**config.mk**
```make
export PLATFORM = asap7
export DESIGN_NAME = dcpu_perf_mon_flat
export DESIGN_NICKNAME = d
export VERILOG_FILES = /design/src/rtl/dcpu_perf_mon_pkg.sv /design/src/rtl/dcpu_perf_mon_if.sv /design/src/rtl/dcpu_perf_mon_sat_counter.sv /design/src/rtl/dcpu_perf_mon.sv /design/src/flat_wrapper.sv
export SDC_FILE = /design/constraint.sdc
export NUM_CORES = 1
export LEC_CHECK = 0
export BUFFER_PORTS_ARGS = -buffer_cell BUFx2_ASAP7_75t_R
export CAP_MARGIN = 20
export CORE_ASPECT_RATIO = 2
export CORE_MARGIN = 1
export CORE_UTILIZATION = 55
export CORNER = WC
export DETAILED_ROUTE_END_ITERATION = 10
export PLACE_DENSITY = 0.83
export SLEW_MARGIN = 5
export SYNTH_ARGS = -nofsm -noshare
export SYNTH_HDL_FRONTEND = slang
export SYNTH_SLANG_ARGS = --single-unit
```
**constraint.sdc**
```tcl
# times in ps, capacitances in fF
create_clock -name clk -period 787 [get_ports clk]
set_input_delay 39.35 -clock clk [delete_from_list [all_inputs] [get_ports clk]]
set_output_delay 39.35 -clock clk [all_outputs]
set_load 0.5 [all_outputs]
```
**src/rtl/dcpu_perf_mon_pkg.sv**
```systemverilog
`default_nettype none
// ============================================================================
//  Module   : dcpu_perf_pkg
//  Brief    : Shared encodings for the dcpu performance monitor: FSM states,
//             readout select codes, counter slot indices, stream constants.
//  Revision : 1.0 - initial release
// ============================================================================
package dcpu_perf_pkg;

    // Monitor states; the encoding is visible on the state port and in the
    // status readout word.
    typedef enum logic [1:0] {
        ST_IDLE = 2'd0,
        ST_RUN  = 2'd1,
        ST_HALT = 2'd2
    } state_e;

    // Readout select codes; values 6 and 7 read as zero.
    localparam logic [2:0] SEL_CYCLE  = 3'd0;
    localparam logic [2:0] SEL_NOP    = 3'd1;
    localparam logic [2:0] SEL_INSTR  = 3'd2;
    localparam logic [2:0] SEL_STALL  = 3'd3;
    localparam logic [2:0] SEL_REDIR  = 3'd4;
    localparam logic [2:0] SEL_STATUS = 3'd5;

    // Slot of each event counter in the counter bank.
    localparam int CNT_CYCLE = 0;
    localparam int CNT_NOP   = 1;
    localparam int CNT_INSTR = 2;
    localparam int CNT_STALL = 3;
    localparam int CNT_REDIR = 4;
    localparam int NUM_CNT   = 5;

    // An all-zero instruction word is a bubble; sequential flow steps by 4.
    localparam logic [31:0] NOP_INSTR = 32'h0000_0000;
    localparam logic [31:0] PC_STEP   = 32'd4;

endpackage
`default_nettype wire

```
**src/rtl/dcpu_perf_mon_if.sv**
```systemverilog
`default_nettype none
// ============================================================================
//  Module   : dcpu_perf_mon_if
//  Brief    : Sample stream, control and readout bundle of the performance
//             monitor. The stream source / host side is the master.
//  Revision : 1.0 - initial release
// ============================================================================
interface dcpu_perf_mon_if;

    logic        en;
    logic        clr;
    logic [31:0] instr;
    logic [31:0] pc;
    logic [2:0]  sel;
    logic [31:0] rdata;
    logic [1:0]  state;
    logic        halted;
    logic        overflow;

    modport master (
        output en, clr, instr, pc, sel,
        input  rdata, state, halted, overflow
    );

    modport slave (
        input  en, clr, instr, pc, sel,
        output rdata, state, halted, overflow
    );

endinterface
`default_nettype wire

```
**src/rtl/dcpu_perf_mon_sat_counter.sv**
```systemverilog
`default_nettype none
// ============================================================================
//  Module   : sat_counter
//  Brief    : W-bit event counter that sticks at all-ones. sat reports the
//             counter is full so the parent can flag a lost increment.
//  Revision : 1.0 - initial release
// ============================================================================
module sat_counter #(
    parameter int W = 32
) (
    input  wire logic         clk,
    input  wire logic         rst,
    input  wire logic         clr,
    input  wire logic         inc,
    output logic [W-1:0]      q,
    output logic              sat
);

    logic [W-1:0] r_q;

    assign q   = r_q;
    assign sat = &r_q;

    // Count up on inc unless already full; clear wins over inc.
    always_ff @(posedge clk) begin
        if (!rst) begin
            r_q <= '0;
        end else if (clr) begin
            r_q <= '0;
        end else if (inc && !sat) begin
            r_q <= r_q + 1'b1;
        end
    end

endmodule
`default_nettype wire

```
**src/rtl/dcpu_perf_mon.sv**
```systemverilog
`default_nettype none
// ============================================================================
//  Module   : dcpu_perf_mon
//  Brief    : Performance monitor on the committed instr/pc stream. Counts
//             cycles, NOPs, instructions, stalls and redirects, detects a
//             stuck PC as halt, and offers one counter on a registered port.
//  Revision : 1.0 - initial release
// ============================================================================
module dcpu_perf_mon
    import dcpu_perf_pkg::*;
#(
    parameter int CNT_W    = 32,
    parameter int HALT_CYC = 16
) (
    input  wire logic        clk,
    input  wire logic        rst,
    dcpu_perf_mon_if.slave   bus
);

    localparam int c_run_w = $clog2(HALT_CYC + 1);
    localparam int c_ext_w = (CNT_W > 32) ? CNT_W : 32;

    state_e             r_state;
    state_e             w_state_nxt;
    logic [31:0]        r_prev_pc;
    logic               r_prev_valid;
    logic [c_run_w-1:0] r_run;
    logic               r_overflow;
    logic [31:0]        r_rdata;

    logic               w_count;
    logic               w_halt_exit;
    logic               w_same_pc;
    logic               w_seq_pc;
    logic               w_run_last;
    logic [NUM_CNT-1:0] w_inc;
    logic [NUM_CNT-1:0] w_sat;
    logic [CNT_W-1:0]   w_cnt [NUM_CNT];
    logic [31:0]        w_sel_val;

    // Zero-extend or truncate a counter value to the 32-bit readout.
    function automatic logic [31:0] fit32(input logic [CNT_W-1:0] v);
        logic [c_ext_w-1:0] t;
        t = c_ext_w'(v);
        return t[31:0];
    endfunction

    assign w_same_pc  = (bus.pc == r_prev_pc);
    assign w_seq_pc   = (bus.pc == r_prev_pc + PC_STEP);
    // This stall completes the run of equal PCs that declares a halt.
    assign w_run_last = ((int'(r_run) + 1) == HALT_CYC);

    // State register.
    always_ff @(posedge clk) begin
        if (!rst) begin
            r_state <= ST_IDLE;
        end else begin
            r_state <= w_state_nxt;
        end
    end

    // Next state and per-cycle sampling decisions; clr overrides everything.
    always_comb begin
        w_state_nxt = r_state;
        w_count     = 1'b0;
        w_halt_exit = 1'b0;
        case (r_state)
            ST_IDLE: begin
                if (bus.en) begin
                    w_state_nxt = ST_RUN;
                end
            end
            ST_RUN: begin
                if (!bus.en) begin
                    w_state_nxt = ST_IDLE;
                end else begin
                    w_count = 1'b1;
                    if (r_prev_valid && w_same_pc && w_run_last) begin
                        w_state_nxt = ST_HALT;
                    end
                end
            end
            ST_HALT: begin
                if (!bus.en) begin
                    w_state_nxt = ST_IDLE;
                end else if (!w_same_pc) begin
                    w_state_nxt = ST_RUN;
                    w_halt_exit = 1'b1;
                end
            end
            default: begin
                w_state_nxt = ST_IDLE;
            end
        endcase
        if (bus.clr) begin
            w_state_nxt = ST_IDLE;
            w_count     = 1'b0;
            w_halt_exit = 1'b0;
        end
    end

    // Event classification of the sampled cycle.
    assign w_inc[CNT_CYCLE] = w_count;
    assign w_inc[CNT_NOP]   = w_count && (bus.instr == NOP_INSTR);
    assign w_inc[CNT_INSTR] = w_count && (bus.instr != NOP_INSTR);
    assign w_inc[CNT_STALL] = w_count && r_prev_valid && w_same_pc;
    assign w_inc[CNT_REDIR] = w_count && r_prev_valid && !w_same_pc && !w_seq_pc;

    generate
        for (genvar i = 0; i < NUM_CNT; i++) begin : g_cnt
            sat_counter #(
                .W (CNT_W)
            ) u_cnt (
                .clk (clk),
                .rst (rst),
                .clr (bus.clr),
                .inc (w_inc[i]),
                .q   (w_cnt[i]),
                .sat (w_sat[i])
            );
        end
    endgenerate

    // PC history, stall run length and sticky overflow.
    always_ff @(posedge clk) begin
        if (!rst) begin
            r_prev_pc    <= '0;
            r_prev_valid <= 1'b0;
            r_run        <= '0;
            r_overflow   <= 1'b0;
        end else if (bus.clr) begin
            r_prev_valid <= 1'b0;
            r_run        <= '0;
            r_overflow   <= 1'b0;
        end else begin
            if (|(w_inc & w_sat)) begin
                r_overflow <= 1'b1;
            end
            if (w_count) begin
                r_prev_pc    <= bus.pc;
                r_prev_valid <= 1'b1;
                r_run        <= (r_prev_valid && w_same_pc) ? r_run + 1'b1 : '0;
            end else if (w_halt_exit) begin
                // Resume from the new PC so the next cycle classifies
                // against it.
                r_prev_pc    <= bus.pc;
                r_prev_valid <= 1'b1;
                r_run        <= '0;
            end else if (!bus.en) begin
                r_prev_valid <= 1'b0;
                r_run        <= '0;
            end
        end
    end

    // Readout source selection.
    always_comb begin
        w_sel_val = '0;
        case (bus.sel)
            SEL_CYCLE:  w_sel_val = fit32(w_cnt[CNT_CYCLE]);
            SEL_NOP:    w_sel_val = fit32(w_cnt[CNT_NOP]);
            SEL_INSTR:  w_sel_val = fit32(w_cnt[CNT_INSTR]);
            SEL_STALL:  w_sel_val = fit32(w_cnt[CNT_STALL]);
            SEL_REDIR:  w_sel_val = fit32(w_cnt[CNT_REDIR]);
            SEL_STATUS: w_sel_val = {28'b0, r_state, 1'b0, r_overflow};
            default:    w_sel_val = '0;
        endcase
    end

    // Registered readout, one cycle behind sel.
    always_ff @(posedge clk) begin
        if (!rst) begin
            r_rdata <= '0;
        end else begin
            r_rdata <= w_sel_val;
        end
    end

    assign bus.rdata    = r_rdata;
    assign bus.state    = r_state;
    assign bus.halted   = (r_state == ST_HALT);
    assign bus.overflow = r_overflow;

endmodule
`default_nettype wire

```
**src/flat_wrapper.sv**
```systemverilog
// flat-port wrapper written by rule: the top's interface ports become plain ports
module dcpu_perf_mon_flat import dcpu_perf_pkg::*;
#(
    parameter int CNT_W    = 32,
    parameter int HALT_CYC = 16
)
  (clk, rst, bus_en, bus_clr, bus_instr, bus_pc, bus_sel, bus_rdata, bus_state, bus_halted, bus_overflow);
  dcpu_perf_mon_if bus_i ();
  input  wire logic clk;
  input  wire logic rst;
  input wire logic [$bits(bus_i.en)-1:0] bus_en;
  input wire logic [$bits(bus_i.clr)-1:0] bus_clr;
  input wire logic [$bits(bus_i.instr)-1:0] bus_instr;
  input wire logic [$bits(bus_i.pc)-1:0] bus_pc;
  input wire logic [$bits(bus_i.sel)-1:0] bus_sel;
  output wire logic [$bits(bus_i.rdata)-1:0] bus_rdata;
  output wire logic [$bits(bus_i.state)-1:0] bus_state;
  output wire logic [$bits(bus_i.halted)-1:0] bus_halted;
  output wire logic [$bits(bus_i.overflow)-1:0] bus_overflow;
  assign bus_i.en = bus_en;
  assign bus_i.clr = bus_clr;
  assign bus_i.instr = bus_instr;
  assign bus_i.pc = bus_pc;
  assign bus_i.sel = bus_sel;
  assign bus_rdata = bus_i.rdata;
  assign bus_state = bus_i.state;
  assign bus_halted = bus_i.halted;
  assign bus_overflow = bus_i.overflow;
  dcpu_perf_mon #(.CNT_W(CNT_W), .HALT_CYC(HALT_CYC)) u_core (.clk(clk), .rst(rst), .bus(bus_i));
endmodule
```
Word level (Yosys, flattened, before mapping)

Cells that the tools add are included.

$add $sub $neg: 8
Equal/unequal tests: 14
Mux-type cells: 23
Bitwise logic cells: 3
Reductions and logical operators: 34

Operators with widths:

| cell                                                             | count |
|---|---|
| 32-bit one-hot mux with 6 select lines                           | 1 |
| 32-bit by 1-bit adder with 32-bit output, second input constant  | 5 |
| 32-bit AND reduction                                             | 5 |
| 32-bit == test                                                   | 2 |
| 32-bit 2-to-1 mux                                                | 2 |
| 32-bit by 3-bit adder with 32-bit output, second input constant  | 1 |
| 32-bit by 6-bit == test with 1-bit output, second input constant | 1 |
| 32-bit logical NOT                                               | 1 |
| 32-bit nonzero test                                              | 1 |
| 5-bit 2-to-1 mux                                                 | 4 |
| 1-bit logical AND                                                | 13 |
| 1-bit 2-to-1 mux                                                 | 10 |
| 2-bit 2-to-1 mux                                                 | 5 |
| 1-bit logical NOT                                                | 7 |
| 5-bit by 1-bit adder with 6-bit output, second input constant    | 1 |
| 3-bit by 2-bit == test with 1-bit output, second input constant  | 2 |
| 3-bit == test, second input constant                             | 2 |
| 2-bit one-hot mux with 3 select lines                            | 1 |
| 5-bit by 1-bit adder with 5-bit output, second input constant    | 1 |
| 5-bit bitwise AND                                                | 1 |
| 5-bit OR reduction                                               | 1 |
| 3-bit by 1-bit == test with 1-bit output, second input constant  | 1 |
| 3-bit logical NOT                                                | 1 |
| 3-bit by 1-bit != test with 1-bit output, second input constant  | 1 |
| 11 further kinds                                                 | 12 |

Register bits: 233
Input bits: 71
Output and inout bits: 36
Word-level logic and storage cells: 93

Depth between registers and ports, before layout

Gate-level depths: netlist of run 1.

Depth in word-level cells: 8
Mapped depth: 14

Modules after synthesis

From an unflattened synthesis of run 1, not the netlist that was laid out.

Cells, all modules: 1,742
Area, all modules: 217.490 um^2

By module, submodules not included:

| module        | times used | cells an instance | area each (um^2) | seq. area each (um^2) |
|---|---|---|---|---|
| sat_counter   | 5          | 222               | 27.542           | 9.331 |
| dcpu_perf_mon | 1          | 632               | 79.782           | 21.287 |

Worst setup path after synthesis of run 1

Ideal clock, no wire load.

Path kind: register -> register
From: reg u_core.r_prev_pc[4]
To: reg u_core.g_cnt[4].u_cnt.r_q[15]
Arrival: 741.5 ps
Setup slack: 16.4 ps
Stages on the path, launching flop included: 15
Path buffers: 6
Period minus slack after synthesis: 770.6 ps
Cells stage by stage: DFFHQNx1 -> BUFx6f -> OR5x1 -> BUFx3 -> OR5x1 -> BUFx6f -> OR4x1 -> XOR2x2 -> OR5x1 -> OR5x1 -> BUFx6f -> BUFx12f -> BUFx12f -> NAND3x1 -> AND3x2

Cells in the longest elaborated chain, start to end: 5
Elaborated cells between the ends (all ways): 8

RTL lines:

| item                                                                              | RTL line                                 | RTL |
|---|---|---|
| start: declaration                                                                | dcpu_perf_mon.sv:25                      | `logic [31:0] r_prev_pc;` |
| start signal: assignment                                                          | dcpu_perf_mon.sv:140                     | `r_prev_pc <= bus.pc;` |
| start signal: assignment                                                          | dcpu_perf_mon.sv:146                     | `r_prev_pc <= bus.pc;` |
| 32-bit by 3-bit adder with 32-bit output / 32-bit == test (equally long branches) | dcpu_perf_mon.sv:49, dcpu_perf_mon.sv:48 |  |
| 32-bit == test / 1-bit logical NOT (equally long branches)                        | -                                        |  |
| 1-bit logical NOT / 1-bit logical AND (equally long branches)                     | dcpu_perf_mon.sv:107                     | `assign w_inc[CNT_REDIR] = w_count && r_prev_valid && !w_same_pc && !w_seq_pc;` |
| 1-bit logical AND (*)                                                             | dcpu_perf_mon.sv:107                     |  |
| 1-bit logical AND (*)                                                             | dcpu_perf_mon_sat_counter.sv:30          | `end else if (inc && !sat) begin` |
| end signal: assignment                                                            | dcpu_perf_mon_sat_counter.sv:31          | `r_q <= r_q + 1'b1;` |
| end: declaration                                                                  | dcpu_perf_mon_sat_counter.sv:19          | `logic [W-1:0] r_q;` |

Every way passes the cells marked *; elsewhere a longest branch is shown, timed or not.
A chain may end at the register's enable or synchronous reset.

Worst setup path after layout of run 1

From: reg u_core.r_prev_pc[6]
To: reg u_core.g_cnt[4].u_cnt.r_q[23]

Same word-level chain as after synthesis.

==> flow_summary.ini, run 1 <==
[setup_path]
critical_path.reg2reg.startpoint = u_core.r_prev_pc[6]$_SDFFE_PN0P_
timing.critical_path.from_type = register
crit-reg2reg-capture = u_core.g_cnt[4].u_cnt.q[23]$_SDFFE_PP0P_
crit_required_ps = 876
crit_path_start = u_core.r_prev_pc[6]$_SDFFE_PN0P_
critical_path_class = reg2reg
worst_setup_path_endpoint = u_core.g_cnt[4].u_cnt.q[23]$_SDFFE_PP0P_
worst-path-max-fanout = 36
critPathCaptureType = register
rr_worst_depth = 10
r2r_setup_slack_ps = 11
arrival_ps = 865

[power_and_ir_drop]
power.static_leakage_nw = 2480
p_total_mw = 0.506
power.density_cell_area_nw_per_um2 = 2470
worst_ir_drop_vdd_mv = 1.18

[sta]
worst_slew_pin_slew_ps = 215
max_slew_margin = 0.329
setup_viol = 0
final-max-slew-violation-count = 0
finClkSkew_ps = 9.79
finalSetupTns_ps = 0
max_freq_ghz = 1.29
final-hold-violation-count = 0
hold_ws_ps = 4.03
post-route-period-util = 0.986
finalCriticalPeriod_ps = 776
rsz_0062_raised_after_global_routing = false
least_setup_slack_across_all_paths_after_layout_ps = 10.8

[grt]
grt_start_max_net_pins = 65
grt_util_all_layers = 0.117
grt_pass1_wl_mm = 6.48
grt_pass1_vias = 12800
gr-total-overflow = 0

[layout]
finish.net_count = 1591
proportion_of_layout_cells_with_a_drive_suffix_above_1 = 0.369
finish.cell_count_without_fillers = 1718
antenna_cells_inserted = 0
utilization = 0.593
area_growth_syn_to_layout_pct = 6.67
fin_area_um2 = 205

[synthesis]
synth.yosys.warnings = 1
synth.ff_latch_count = 233
yosysUniqueCellTypes = 34
synth.cell_area_um2 = 192
synth-seq-area-share = 0.354
synth-compound-area-share = 0.173
synthSimpleGateAreaFrac = 0.306
combinational_family_with_the_most_area_after_synthesis = simple AND/OR/NAND/NOR gates
syn_nets = 1527
avgSynthCellArea_um2 = 0.132
synth_xor_area_frac = 0.0936
ys_async_sr_fraction = 0
synth-main-ff-cell = DFFHQNx1_ASAP7_75t_R
share_of_synthesized_cell_area_in_full_adder_half_adder_and_majority_cells = 0
cells_after_synthesis = 1456

[floorplanning]
floorplan.die.width_um = 15.2
dieArea_um2 = 432
start_util = 0.556
floorplan.core_area_um2 = 345
num_io_pins = 107
rows = 97
die_h_um = 28.4

[clocking]
cts-root-buf = BUFx8_ASAP7_75t_R
numCtsBuffers = 13
post-cts-setup-buffers = 0
cts_num_sinks = 233
cts.path.max_buffers = 3
cts.htree.levels = 1
worstSkewPairLatency_ps = 114
clock_tree_from_tritoncts = built
path_clk_slew_ps = 26
cts_resized = 0

[drt]
drt_pre_antenna_iters = 4
ant_nets = 0
totalWireLength_mm = 4.28
routedWlPerCell_um = 2.49
drc = 0
via_count = 13600
vias_per_cell = 7.93
first_iter_violations = 428

[min_path]
hold-path-cell-count = 3
min_path_type = in2reg

[status]
outcome = finished clean

[placed_design]
place_worst_setup_slack_ps = 28.4
placed_area_um2 = 198
gp_congestion = 0.621
port_buffers = 106
post_detailed_placement_half_perimeter_wirelength_mm = 3.32
dp.cells = 1664

[flow_run]
cap_violations = 0
-- state kept, by name (all words and copies together) (netlist names) --
register and count:
u_core.g_cnt.u_cnt.q 160, u_core.r_run 5, u_core.bus.rdata 32, u_core.r_prev_valid 1
u_core.bus.state 2, u_core.r_prev_pc 32, u_core.bus.overflow 1
-- worst max-delay path: stages, from the launching register on --
cell                  delay [ps]
DFFHQNx1_ASAP7_75t_R          94
OR5x1_ASAP7_75t_R             93
OR5x1_ASAP7_75t_R            107
BUFx3_ASAP7_75t_R             56
OR4x1_ASAP7_75t_R             63
XNOR2x2_ASAP7_75t_R           42
OR4x1_ASAP7_75t_R             50
OR5x1_ASAP7_75t_R             75
BUFx6f_ASAP7_75t_R            51
NAND3x1_ASAP7_75t_R           51
OA211x2_ASAP7_75t_R           49
-- routing by layer --
| layer | global-route usage | wire length, um | vias up |
|---|---|---|---|
| M1 | - | - | 5298 |
| M2 | 0.203 | 1220 | 7356 |
| M3 | 0.288 | 2450 | 836 |
| M4 | 0.0161 | 342 | 139 |
| M5 | 0.0516 | 272 | 0 |
| M6 | 0 | 0 | 0 |
| M7 | 0 | 0 | - |
-- worst min path at each step --
stage,slack (ps),start,end
global placement,82,bus_en,u_core.bus.state[1]$_SDFFE_PP0P_
finish,4,bus_pc[25],u_core.r_prev_pc[25]$_SDFFE_PN0P_
detailed placement,82,bus_en,u_core.bus.state[1]$_SDFFE_PP0P_
CTS,2,bus_pc[26],u_core.r_prev_pc[26]$_SDFFE_PN0P_
global route,0.7,bus_pc[3],u_core.r_prev_pc[3]$_SDFFE_PN0P_
floorplan,42,bus_en,u_core.bus.state[1]$_SDFFE_PP0P_
-- area by class of cell --
class	instances	area, um^2
flip-flops and latches	233	67.9
well taps	194	5.66
clock inverters	1	0.102
inverters	85	3.72
clock buffers	18	4.14
repair buffers	180	13.3
multi-input cells	1007	110
fillers	1668	140
-- cells in the mapped netlist, drive strengths merged (33+ instances only) --
library cell | count | area, um^2
OA22 | 35 | 5.10
AND4 | 33 | 3.37
AND3 | 103 | 9.08
OAI21 | 49 | 5.72
AO21 | 60 | 5.25
XNOR2 | 43 | 6.90
DFFHQN | 233 | 67.9
NOR2 | 58 | 5.07
BUF | 131 | 10.4
XOR2 | 69 | 11.1
NAND2 | 93 | 8.25
OR3 | 92 | 8.05
OA211 | 49 | 5.72
AND2 | 81 | 7.09
OR4 | 85 | 8.68
INV | 85 | 3.72
-- logic make-up (layout without fill, tap and decap cells) --
family,Yosys count,count (layout)
and+or+nand+nor,623,623
AOI/OAI and AO/OA,272,272
DFF,233,233
buffers and inverters,216,284
xor gates and xnor gates,112,112
-- power by group --
group	leakage, nW	switching (mW)	total, mW	internal (mW)
combinational	1810	0.0249	0.0504	0.0237
sequential	585	0.00127	0.280	0.278
clock	88.0	0.0905	0.175	0.0848
total	2480	0.117	0.506	0.387
-- placed cells by master, fill, tap and decap left out, drive strengths merged, types with 58 or more instances in the layout --
master  instances
NOR2           58
XOR2           69
AO21           60
DFFHQN        233
OR3            92
NAND2          93
BUF           198
AND3          103
INV            86
OR4            85
AND2           81
-- repair_timing --
| item | 4_1_cts | 5_1_grt |
|---|---|---|
| endpoints found under the hold margin | 37 | 0 |
| hold buffers | 35 | 0 |
| setup endpoints to repair | 0 | 0 |
Power figures use the tool's default switching activity.
==> run 2: changes to the inputs <==
--- a/config.mk
+++ b/config.mk
@@ -13,4 +13,5 @@
 export CORNER = WC
+export CTS_CLUSTER_DIAMETER = 5
 export DETAILED_ROUTE_END_ITERATION = 10
-export PLACE_DENSITY = 0.83
+export PLACE_DENSITY = 0.79
 export SLEW_MARGIN = 5
==> constraint.sdc (replaced) <==
# times in ps, capacitances in fF
create_clock -name clk -period 787 [get_ports clk]
set_input_delay 118.05 -clock clk [delete_from_list [all_inputs] [get_ports clk]]
set_output_delay 118.05 -clock clk [all_outputs]
set_load 0.5 [all_outputs]
==> flow_summary.ini, run 2 (synthesis gave the netlist of run 1 again) <==
[setup_path]
critical_path.reg2reg.startpoint = u_core.r_prev_pc[6]$_SDFFE_PN0P_
rr_worst_depth = 9
r2r_setup_slack_ps = 23
critical_path_class = reg2reg
timing.critical_path.from_type = register
crit-reg2reg-capture = u_core.g_cnt[4].u_cnt.q[15]$_SDFFE_PP0P_
critPathCaptureType = register
arrival_ps = 866
worst-path-max-fanout = 27
crit_required_ps = 889

[layout]
finish.cell_count_without_fillers = 1701
layout_common_cells = 233 x DFFHQNx1_ASAP7_75t_R, 140 x BUFx2_ASAP7_75t_R, 98 x AND3x1_ASAP7_75t_R, 92 x OR3x1_ASAP7_75t_R, 91 x NAND2x1_ASAP7_75t_R
proportion_of_layout_cells_with_a_drive_suffix_above_1 = 0.362
layout_commonest_cell = DFFHQNx1_ASAP7_75t_R
area_growth_syn_to_layout_pct = 8.42
antenna_cells_inserted = 0
finish.net_count = 1564
number_of_flip_flops_under_the_largest_register_name = 160

[floorplanning]
dieArea_um2 = 432
floorplan.core_area_um2 = 345
die_h_um = 28.4
rows = 97
start_util = 0.556
floorplan.die.width_um = 15.2
num_io_pins = 107

[sta]
post-route-period-util = 0.970
max_freq_ghz = 1.31
final-hold-violation-count = 0
finalSetupTns_ps = 0
final-max-slew-violation-count = 0
finClkSkew_ps = 15.1
max_slew_margin = 0.155
setup_viol = 0
finalCriticalPeriod_ps = 764
rsz_0062_raised_after_global_routing = false
worst_slew_pin_slew_ps = 271

[drt]
ant_nets = 0
drt_pre_antenna_iters = 4
wirelength_m2_mm = 1.20
routed-wl-m4_um = 299
drc = 0
totalWireLength_mm = 4.27
m3WireLength_mm = 2.39
routedWlPerCell_um = 2.51
first_iter_violations = 266
via_count = 13600
vias_per_cell = 7.97

[power_and_ir_drop]
power_switching_mw = 0.152
power.density_cell_area_nw_per_um2 = 2940
cellInternalPower_mw = 0.458
power.static_leakage_nw = 2550
netSwitchingFraction = 0.248
worst_ir_drop_vdd_mv = 1.34
power.sequential.fraction = 0.459
clockPowerShare = 0.463
p_comb_frac = 0.078

[clocking]
post-cts-setup-buffers = 0
cts.path.max_buffers = 3
cts-root-buf = BUFx8_ASAP7_75t_R
cts_hold_repair.buffers = 0
worstSkewPairLatency_ps = 129
cts_resized = 0
cts_num_sinks = 233
clock_tree_from_tritoncts = built
cts.htree.levels = 1
numCtsBuffers = 20
path_clk_slew_ps = 20

[grt]
grt_start_max_net_pins = 66
grt_pass1_vias = 12900
grt_pass1_wl_mm = 6.49
gr-total-overflow = 0
grt_util_all_layers = 0.117

[placed_design]
dp.cells = 1665
post_detailed_placement_half_perimeter_wirelength_mm = 3.32
gp_congestion = 0.646
port_buffers = 106

[min_path]
hold-path-cell-count = 2
timing.hold.worst.start = bus_en
min_path_type = in2reg
timing.hold.worst_endpoint = u_core.bus.state[1]$_SDFFE_PP0P_

[status]
outcome = finished clean

[flow_run]
cap_violations = 0
[run 2: final cells by class]
class	count	area, um^2
clock buffers	26	6.97
multi-input cells	1007	110
fillers	1748	137
clock inverters	10	2.97
repair buffers	146	11.0
flip-flops and latches	233	67.9
well taps	194	5.66
inverters	85	3.72
[run 2: per-layer routing]
| layer | share of wire | track usage |
|---|---|---|
| M7 | 0 | 0 |
| M6 | 0 | 0 |
| M5 | 0.090 | 0.0707 |
| M4 | 0.070 | 0.0175 |
| M3 | 0.56 | 0.277 |
| M2 | 0.28 | 0.199 |
[run 2: per-stage QoR]
stage	hold slack, ps	power [mW]	instance area [um^2]	utilization	worst slack, ps
final	33.9	0.612	208	0.603	23.3
after global routing	27.2	0.623	208	0.603	9.68
after CTS	29.5	0.613	208	0.603	33.3
after detailed placement	82.8	0.337	198	0.574	34.3
after global placement	83.0	0.337	198	0.574	42.0
after floorplan	79.2	0.326	192	-	16.4
[run 2: power by group through the flow]
stage	Sequential (mW)	Combinational, mW	Clock [mW]
3_5_place_dp	0.290	0.0476	0
5_1_grt	0.281	0.0495	0.292
3_3_place_gp	0.290	0.0473	0
4_1_cts	0.281	0.0477	0.284
2_1_floorplan	0.290	0.0365	0
6_report	0.281	0.0480	0.283
[run 2: worst max-delay path by stage]
stage	start	endpoint	slack [ps]	depth (start not counted)
3_3_place_gp	u_core.r_prev_pc[6]$_SDFFE_PN0P_	u_core.g_cnt[4].u_cnt.q[15]$_SDFFE_PP0P_	42	9
4_1_cts	u_core.r_prev_pc[6]$_SDFFE_PN0P_	u_core.g_cnt[4].u_cnt.q[15]$_SDFFE_PP0P_	33	9
2_1_floorplan	u_core.r_prev_pc[4]$_SDFFE_PN0P_	u_core.g_cnt[4].u_cnt.q[15]$_SDFFE_PP0P_	16	14
6_report	u_core.r_prev_pc[6]$_SDFFE_PN0P_	u_core.g_cnt[4].u_cnt.q[15]$_SDFFE_PP0P_	23	9
5_1_grt	u_core.r_prev_pc[6]$_SDFFE_PN0P_	u_core.g_cnt[4].u_cnt.q[15]$_SDFFE_PP0P_	10	9
3_5_place_dp	u_core.r_prev_pc[6]$_SDFFE_PN0P_	u_core.g_cnt[4].u_cnt.q[15]$_SDFFE_PP0P_	34	9
[run 2: worst max-delay path: stages, from the launching register on]
cell and delay, ps:
DFFHQNx1_ASAP7_75t_R 81, OR5x1_ASAP7_75t_R 109, OR5x1_ASAP7_75t_R 119, OR4x1_ASAP7_75t_R 75, XOR2x2_ASAP7_75t_R 43, OR5x1_ASAP7_75t_R 70, OR5x1_ASAP7_75t_R 89, BUFx6f_ASAP7_75t_R 54
NAND3x1_ASAP7_75t_R 43, AND3x2_ASAP7_75t_R 47
